==> config.mk <==
export PLATFORM = asap7
export DESIGN_NAME = store_sequencer
export DESIGN_NICKNAME = d
export VERILOG_FILES = /design/src/rtl/store_sequencer.sv
export SDC_FILE = /design/constraint.sdc
export NUM_CORES = 1
export LEC_CHECK = 0
export ABC_AREA = 1
export BUFFER_PORTS_ARGS = -buffer_cell BUFx2_ASAP7_75t_R
export CORE_ASPECT_RATIO = 1.4
export CORE_MARGIN = 1.2
export CORE_UTILIZATION = 45
export CORNER = TC
export DETAILED_ROUTE_END_ITERATION = 10
export MAX_ROUTING_LAYER = M5
export PLACE_DENSITY = 0.71
export SLEW_MARGIN = 10
export SYNTH_ARGS = -nofsm -noshare
export SYNTH_HDL_FRONTEND = slang
export SYNTH_SLANG_ARGS = --single-unit
==> constraint.sdc <==
# times in ps, capacitances in fF
create_clock -name clk -period 1200 [get_ports clk]
set_clock_uncertainty 10 [all_clocks]
set_input_delay 120 -clock clk [delete_from_list [all_inputs] [get_ports clk]]
set_output_delay 120 -clock clk [all_outputs]
set_load 5 [all_outputs]
==> src/rtl/store_sequencer.sv <==
// -----------------------------------------------------------------------------
// store_sequencer
//
// Converts a CPU store request of byte, half, word or doubleword size into write
// cycles for a data memory. That memory accepts only a full 64-bit word write or
// a single-byte write.
//
// An aligned doubleword goes out as one word write. Every other store goes out
// as one byte write per byte, lowest address first. Byte k of the store data is
// written to address req_addr+k.
//
// When ALLOW_MISALIGNED=0, a misaligned half, word or double is dropped. The
// sequencer then raises a one-cycle misalign pulse instead of writing anything.
//
// Parameters
//   ALLOW_MISALIGNED  1: split misaligned accesses into byte writes
//                     0: drop and flag misaligned accesses
//
// Ports
//   clk          clock; all state changes on posedge
//   reset        asynchronous active-high reset
//   req_valid    store request present
//   req_ready    high while idle; a request is taken when valid && ready
//   req_size     0=byte 1=half 2=word 3=double
//   req_addr     byte address of the store
//   req_wdata    store data, right-justified, little-endian
//   mem_addr     memory address (registered)
//   mem_data_in  memory write data (registered)
//   mem_word_we  64-bit write enable (registered)
//   mem_byte_we  byte write enable, data in mem_data_in[7:0] (registered)
//   done         one-cycle pulse on the last write of a request
//   misalign     one-cycle pulse when a request is dropped
// -----------------------------------------------------------------------------
module store_sequencer #(
    parameter bit ALLOW_MISALIGNED = 1'b0
) (
    input  logic        clk,
    input  logic        reset,
    input  logic        req_valid,
    output logic        req_ready,
    input  logic [1:0]  req_size,
    input  logic [63:0] req_addr,
    input  logic [63:0] req_wdata,
    output logic [63:0] mem_addr,
    output logic [63:0] mem_data_in,
    output logic        mem_word_we,
    output logic        mem_byte_we,
    output logic        done,
    output logic        misalign
);

    typedef enum logic [1:0] {
        ST_IDLE  = 2'd0,
        ST_WRITE = 2'd1,
        ST_DROP  = 2'd2
    } state_t;

    state_t      state_q, state_d;
    // Write cycles still to be shown, counting the one on the outputs now.
    logic [3:0]  cnt_q, cnt_d;
    // Address and data of the next byte to be written.
    logic [63:0] addr_q, addr_d;
    logic [63:0] data_q, data_d;

    // Output registers. They stay stable across the memory's negedge write.
    logic [63:0] mem_addr_q, mem_addr_d;
    logic [63:0] mem_data_q, mem_data_d;
    logic        word_we_q, word_we_d;
    logic        byte_we_q, byte_we_d;
    logic        done_q, done_d;
    logic        misalign_q, misalign_d;

    logic [3:0]  req_len;
    logic [63:0] low_mask;
    logic        aligned;

    assign req_len  = 4'd1 << req_size;
    assign low_mask = {60'd0, req_len} - 64'd1;
    assign aligned  = (req_addr & low_mask) == 64'd0;

    always_comb begin
        state_d    = state_q;
        cnt_d      = cnt_q;
        addr_d     = addr_q;
        data_d     = data_q;
        mem_addr_d = 64'd0;
        mem_data_d = 64'd0;
        word_we_d  = 1'b0;
        byte_we_d  = 1'b0;
        done_d     = 1'b0;
        misalign_d = 1'b0;

        case (state_q)
            ST_IDLE: begin
                if (req_valid) begin
                    if (!aligned && !ALLOW_MISALIGNED) begin
                        state_d    = ST_DROP;
                        misalign_d = 1'b1;
                    end else if (aligned && (req_size == 2'd3)) begin
                        // Single full-word write; done in the same cycle.
                        state_d    = ST_WRITE;
                        cnt_d      = 4'd1;
                        word_we_d  = 1'b1;
                        mem_addr_d = req_addr;
                        mem_data_d = req_wdata;
                        done_d     = 1'b1;
                    end else begin
                        // The first byte goes straight to the output registers.
                        // addr_q and data_q are set up for the byte after it.
                        state_d    = ST_WRITE;
                        cnt_d      = req_len;
                        byte_we_d  = 1'b1;
                        mem_addr_d = req_addr;
                        mem_data_d = {56'd0, req_wdata[7:0]};
                        done_d     = (req_len == 4'd1);
                        addr_d     = req_addr + 64'd1;
                        data_d     = req_wdata >> 8;
                    end
                end
            end
            ST_WRITE: begin
                if (cnt_q == 4'd1) begin
                    state_d = ST_IDLE;
                end else begin
                    cnt_d      = cnt_q - 4'd1;
                    byte_we_d  = 1'b1;
                    mem_addr_d = addr_q;
                    mem_data_d = {56'd0, data_q[7:0]};
                    done_d     = (cnt_q == 4'd2);
                    addr_d     = addr_q + 64'd1;
                    data_d     = data_q >> 8;
                end
            end
            ST_DROP: begin
                state_d = ST_IDLE;
            end
            default: begin
                state_d = ST_IDLE;
            end
        endcase
    end

    always_ff @(posedge clk or posedge reset) begin
        if (reset) begin
            state_q    <= ST_IDLE;
            cnt_q      <= 4'd0;
            addr_q     <= 64'd0;
            data_q     <= 64'd0;
            mem_addr_q <= 64'd0;
            mem_data_q <= 64'd0;
            word_we_q  <= 1'b0;
            byte_we_q  <= 1'b0;
            done_q     <= 1'b0;
            misalign_q <= 1'b0;
        end else begin
            state_q    <= state_d;
            cnt_q      <= cnt_d;
            addr_q     <= addr_d;
            data_q     <= data_d;
            mem_addr_q <= mem_addr_d;
            mem_data_q <= mem_data_d;
            word_we_q  <= word_we_d;
            byte_we_q  <= byte_we_d;
            done_q     <= done_d;
            misalign_q <= misalign_d;
        end
    end

    assign req_ready   = (state_q == ST_IDLE);
    assign mem_addr    = mem_addr_q;
    assign mem_data_in = mem_data_q;
    assign mem_word_we = word_we_q;
    assign mem_byte_we = byte_we_q;
    assign done        = done_q;
    assign misalign    = misalign_q;

endmodule
==> results of run 1 <==
==> report_power, final <==
group / internal [mW] / switching [mW]
registers: 0.332 / 0.0730
logic: 0.263 / 0.514
clock network: 0.0861 / 0.0911
==> metal layers <==
layer / global-route usage / up-vias / wire length, um
M6: - / 0 / 0
M7: - / - / 0
M3: 0.247 / 1084 / 3510
M1: - / 6977 / -
M5: 0.0336 / 0 / 314
M4: 0.0293 / 233 / 623
M2: 0.231 / 10635 / 2180
==> state kept, by name, indices dropped and copies added (netlist names) <==
register / cells
data_q: 56
cnt_q: 4
misalign: 1
mem_word_we: 1
state_q: 2
done: 1
mem_byte_we: 1
mem_data_in: 64
addr_q: 64
mem_addr: 64
==> final timing paths <==
kind                                         from                        to  slack [ps]
max in group asynchronous                   reset    addr_q[18]$_DFFE_PP0P_         923
setup / recovery           state_q[0]$_DFFE_PP0P_    addr_q[41]$_DFFE_PP0P_         524
hold / removal                       req_wdata[7]  mem_data_in[7]$_DFF_PP0_          41
setup reg to reg           state_q[0]$_DFFE_PP0P_    addr_q[41]$_DFFE_PP0P_         524
min in group asynchronous                   reset    mem_addr[37]$_DFF_PP0_          47
hold reg to reg             addr_q[0]$_DFFE_PP0P_     addr_q[0]$_DFFE_PP0P_          51
==> logic make-up after synthesis <==
kind of cell	count (synthesis)
AOI/OAI and AO/OA	457
xor gates and xnor gates	29
buffers and inverters	357
DFF	258
other	1
and+or+nand+nor	906
==> layout make-up <==
class	count	area [um^2]
fillers	3085	280
multi-input cells	1392	142
flip-flops and latches	258	97.8
repair buffers	281	21.4
inverters	255	11.4
tie cells	258	11.3
well taps	210	6.12
clock buffers	20	4.87
clock inverters	4	0.394
==> Yosys cell counts (21+ instances only) <==
master	number
NOR2x1	451
DFFASRHQNx1	258
NAND2x1	258
INVx1	252
OAI21x1	160
AO21x1	132
AOI21x1	80
AND2x2	74
BUFx2	65
NOR3x1	53
AO32x1	44
AO22x1	30
NAND3x1	26
XOR2x2	23
NAND2x2	21
==> worst max-delay path: stages (launching register included) <==
cell and delay [ps]:
DFFASRHQNx1 59, BUFx10 42, INVx8 42, NAND2x2 85, BUFx3 102, OAI21x1 40, NAND2x1 41, NOR2x1 35
NAND2x1 25, NOR2x1 29, NAND3x1 30, NAND2x1 16, AOI21x1 13
==> results.cfg, run 1 <==
[run_status]
status = finished clean

[final_layout]
nets = 2594
layout.cells.non_filler = 2678
mostFrequentLayoutCells = 451 x NOR2x1, 269 x BUFx2, 258 x NAND2x1, 258 x DFFASRHQNx1, 258 x TIEHIx1
final_util = 0.513
mostFrequentLayoutCell = NOR2x1
area_growth_pct = 13.0
drive_gt1_frac = 0.184
final_area_um2 = 295
antenna_cells = 0

[global_routing]
grt_use_total = 0.145
grt_pass1_wl_um = 9960
grt_max_degree = 150
overflow = 0
first_global_vias = 17721

[job]
cap_violations = 0

[logic_synthesis]
async_flop_share = 1.00
ys_seq_area_frac = 0.374
synthTopCellsByArea = DFFASRHQNx1 37%, NOR2x1 15%, NAND2x1 8.6%
syn_area_um2 = 261
synth_comb_area_leader = simple AND/OR/NAND/NOR gates
synth.top_cell.area_share = 0.374
yosysWarningCount = 1
synth_top_area_cell = DFFASRHQNx1
synthSimpleGateAreaFrac = 0.335
ys.flop_type = DFFASRHQNx1
synth-compound-area-share = 0.191
synth_area_per_cell_um2 = 0.130
synth.distinct_cells = 36
synth-xor-area-share = 0.0181
synth-seq-cells = 258
syn_inst = 2008
synth_fa_ha_area_frac = 0

[timing]
rsz0062_at_grt = false
fin_ws_ps = 524
setup_viol = 0
fmax_mhz = 1480
final_max_slew_viol_count = 0
final-hold-violation-count = 0
tightest_slew_ps = 300
tns_ps = 0
fin_crit_sh = 0.563
relSlewSlack = 0.0612
timing.hold.ws_ps = 40.7
period_needed_ps = 676

[placement]
dp.cells = 2653
routabilityCongestion = 0.717
post-place-ws_ps = 495
io_buffers = 265
dp.final_hpwl_um = 5140
placed_cell_area_um2 = 290

[floorplanning]
die_width_um = 22.8
dieArea_um2 = 704
initial_core_util = 0.454
die_h_um = 30.9
fp.coreArea_um2 = 576
io_pins = 266
row_count = 105

[clock_network]
htree_levels = 1
post-cts-setup-buffers = 0
path_clk_slew_ps = 20
numCtsBuffers = 15
ctsResizeCount = 0
clk_path_buf_depth = 3
cts_tree = built
cts.sinks = 258
root_buffer = BUFx8
cts_hold_buf = 0
clock_latency_ps = 88

[critical_path]
worst_ep_required_time_ps = 1250
criticalPathCategory = flip-flop to flip-flop
start_kind = flip-flop
critical_path_arrival_ps = 725
path_max_fanout = 70
crit_path_end_kind = flip-flop
reg2reg_depth = 12

[route]
post_drt_wl_per_cell_um = 2.47
vias = 18929
drc = 0
ant_nets = 0
via_per_inst = 7.07
routed_wl_um = 6630
firstDrtPassIters = 4
drt_iter0_markers = 375

[min_path]
holdPathStages = 2
hold_class = input port to flip-flop

[power]
p_total_mw = 1.36
p_leak_nw = 180
power_density_mw_per_mm2 = 4600
peakVddDrop_mv = 2.43
No activity file was read; power rests on OpenSTA's default activity.
==> inputs of run 2 (changes only) <==
==> constraint.sdc (replaced) <==
# times in ps, capacitances in fF
create_clock -name clk -period 695 [get_ports clk]
set_clock_uncertainty 10 [all_clocks]
set_input_delay 69.5 -clock clk [delete_from_list [all_inputs] [get_ports clk]]
set_output_delay 69.5 -clock clk [all_outputs]
set_load 5 [all_outputs]
==> run 2 against run 1 <==
Effect of this change:
- cell area grew 4.3%
- critical path depth shrank 2
- sequential power grew 73%
- clock power grew 100%
- critical path type unchanged
- critical endpoint is now data_q[7]$_DFFE_PP0P_
==> results.cfg, run 2 (synthesis results as in run 1) <==
[power]
seqPwrFrac = 0.288
switching_share = 0.492
p_int_mw = 1.24
p_sw_mw = 1.20
clkPwrFrac = 0.147
power_density_mw_per_mm2 = 7900
p_leak_nw = 194
peakVddDrop_mv = 4.87
power_frac_comb = 0.565
p_total_mw = 2.44

[critical_path]
crit_path_end_kind = flip-flop
criticalPathCategory = flip-flop to flip-flop
path_max_fanout = 86
start_kind = flip-flop
r2r_slack_ps = 122
r2r_start = state_q[1]$_DFFE_PP0P_
worst_ep_required_time_ps = 750
reg2reg_to = data_q[7]$_DFFE_PP0P_
reg2reg_depth = 10
critical_path_arrival_ps = 628

[route]
post_drt_wl_per_cell_um = 2.44
ant_nets = 0
drt_iter0_markers = 468
drc = 0
firstDrtPassIters = 5
via_per_inst = 6.95
routed_wl_um = 6860
vias = 19545

[clock_network]
post-cts-setup-buffers = 0
clk_path_buf_depth = 3
numCtsBuffers = 16
clock_latency_ps = 89
cts_tree = built
ctsResizeCount = 0
path_clk_slew_ps = 16
htree_levels = 1
root_buffer = BUFx8
cts.sinks = 258
cts_hold_buf = 126

[final_layout]
nets = 2727
multiInputGateArea_um2 = 142
mostFrequentLayoutCell = NOR2x1
area_growth_pct = 17.9
mostFrequentLayoutCells = 451 x NOR2x1, 395 x BUFx2, 258 x NAND2x1, 258 x DFFASRHQNx1, 258 x TIEHIx1
regArea_um2 = 97.8
nFillCells = 3010
drive_gt1_frac = 0.227
final_util = 0.535
antenna_cells = 0
final_area_um2 = 308

[min_path]
hold_class = input port to flip-flop
worstHoldStart = req_addr[30]
holdPathEnd = mem_addr[30]$_DFF_PP0_
holdPathStages = 2

[placement]
routabilityCongestion = 0.735
placed_cell_area_um2 = 290
io_buffers = 265
dp.final_hpwl_um = 5270

[timing]
tightest_slew_ps = 263
fmax_mhz = 1740
relSlewSlack = 0.179
period_needed_ps = 573
tns_ps = 0
setup_viol = 0
fin_crit_sh = 0.825
timing.hold.ws_ps = 5.21
final_max_slew_viol_count = 0
final-hold-violation-count = 0
rsz0062_at_grt = false

[floorplanning]
die_width_um = 22.8
fp.coreArea_um2 = 576
io_pins = 266
initial_core_util = 0.454
die_h_um = 30.9
dieArea_um2 = 704
row_count = 105

[global_routing]
grt_max_degree = 154
grt_use_total = 0.151
first_global_vias = 18339
grt_pass1_wl_um = 10300
overflow = 0

[job]
cap_violations = 0

[run_status]
status = finished clean
[run 2: cell types whose count changed in the layout (fill, tap and decap cells not counted), sizes merged]
| cell | before | now |
|---|---|---|
| BUF | 301 | 436 |
| CKINVDC | 0 | 2 |
| INV | 259 | 258 |
[run 2: routing by layer]
metal	wire, um	share of wire	global-route usage
M4	665	0.097	0.0300
M6	0	0	-
M3	3700	0.54	0.263
M5	309	0.045	0.0328
M7	0	0	-
M2	2180	0.32	0.232
[run 2: layout make-up]
cell class / count / share of cell area
tie cells: 258 / 0.0366
flip-flops and latches: 258 / 0.317
inverters: 255 / 0.0371
clock buffers: 23 / 0.0198
repair buffers: 413 / 0.105
multi-input cells: 1392 / 0.461
well taps: 210 / 0.0199
clock inverters: 5 / 0.00308
[run 2: power by group through the flow]
| stage | logic, mW | registers [mW] | clock network [mW] |
|---|---|---|---|
| after floorplan | 1.20 | 0.695 | 0 |
| after global placement | 1.33 | 0.708 | 0 |
| after detailed placement | 1.33 | 0.711 | 0 |
| after CTS | 1.35 | 0.703 | 0.362 |
| after global routing | 1.43 | 0.711 | 0.374 |
| final | 1.38 | 0.702 | 0.358 |
[run 2: how the worst max path moves through the flow]
| stage | from | to | slack, ps | cells past startpoint |
|---|---|---|---|---|
| floorplan | reset | addr_q[0]$_DFFE_PP0P_ | 268 | 1 |
| CTS | state_q[1]$_DFFE_PP0P_ | data_q[7]$_DFFE_PP0P_ | 167 | 9 |
| finish | state_q[1]$_DFFE_PP0P_ | data_q[7]$_DFFE_PP0P_ | 122 | 10 |
| detailed placement | state_q[1]$_DFFE_PP0P_ | addr_q[50]$_DFFE_PP0P_ | 170 | 12 |
| global placement | state_q[0]$_DFFE_PP0P_ | addr_q[54]$_DFFE_PP0P_ | 179 | 12 |
| global route | state_q[1]$_DFFE_PP0P_ | data_q[21]$_DFFE_PP0P_ | 112 | 10 |
[run 2: per-stage QoR]
step                setup WS [ps]  cells
floorplan                     268   2265
global placement              179   2653
detailed placement            170   2653
CTS                           167   2807
global route                  112   2814
finish                        122   2814
[run 2: worst max-delay path, cell delays in order (launching register included)]
cell and delay, ps:
DFFASRHQNx1 83, BUFx3 85, AND2x4 52, NAND2x1 18, NOR2x1 19, NOR2x1 28, NOR2x1 30, BUFx10 41
BUFx24 57, NOR2x1 27, AO21x1 22
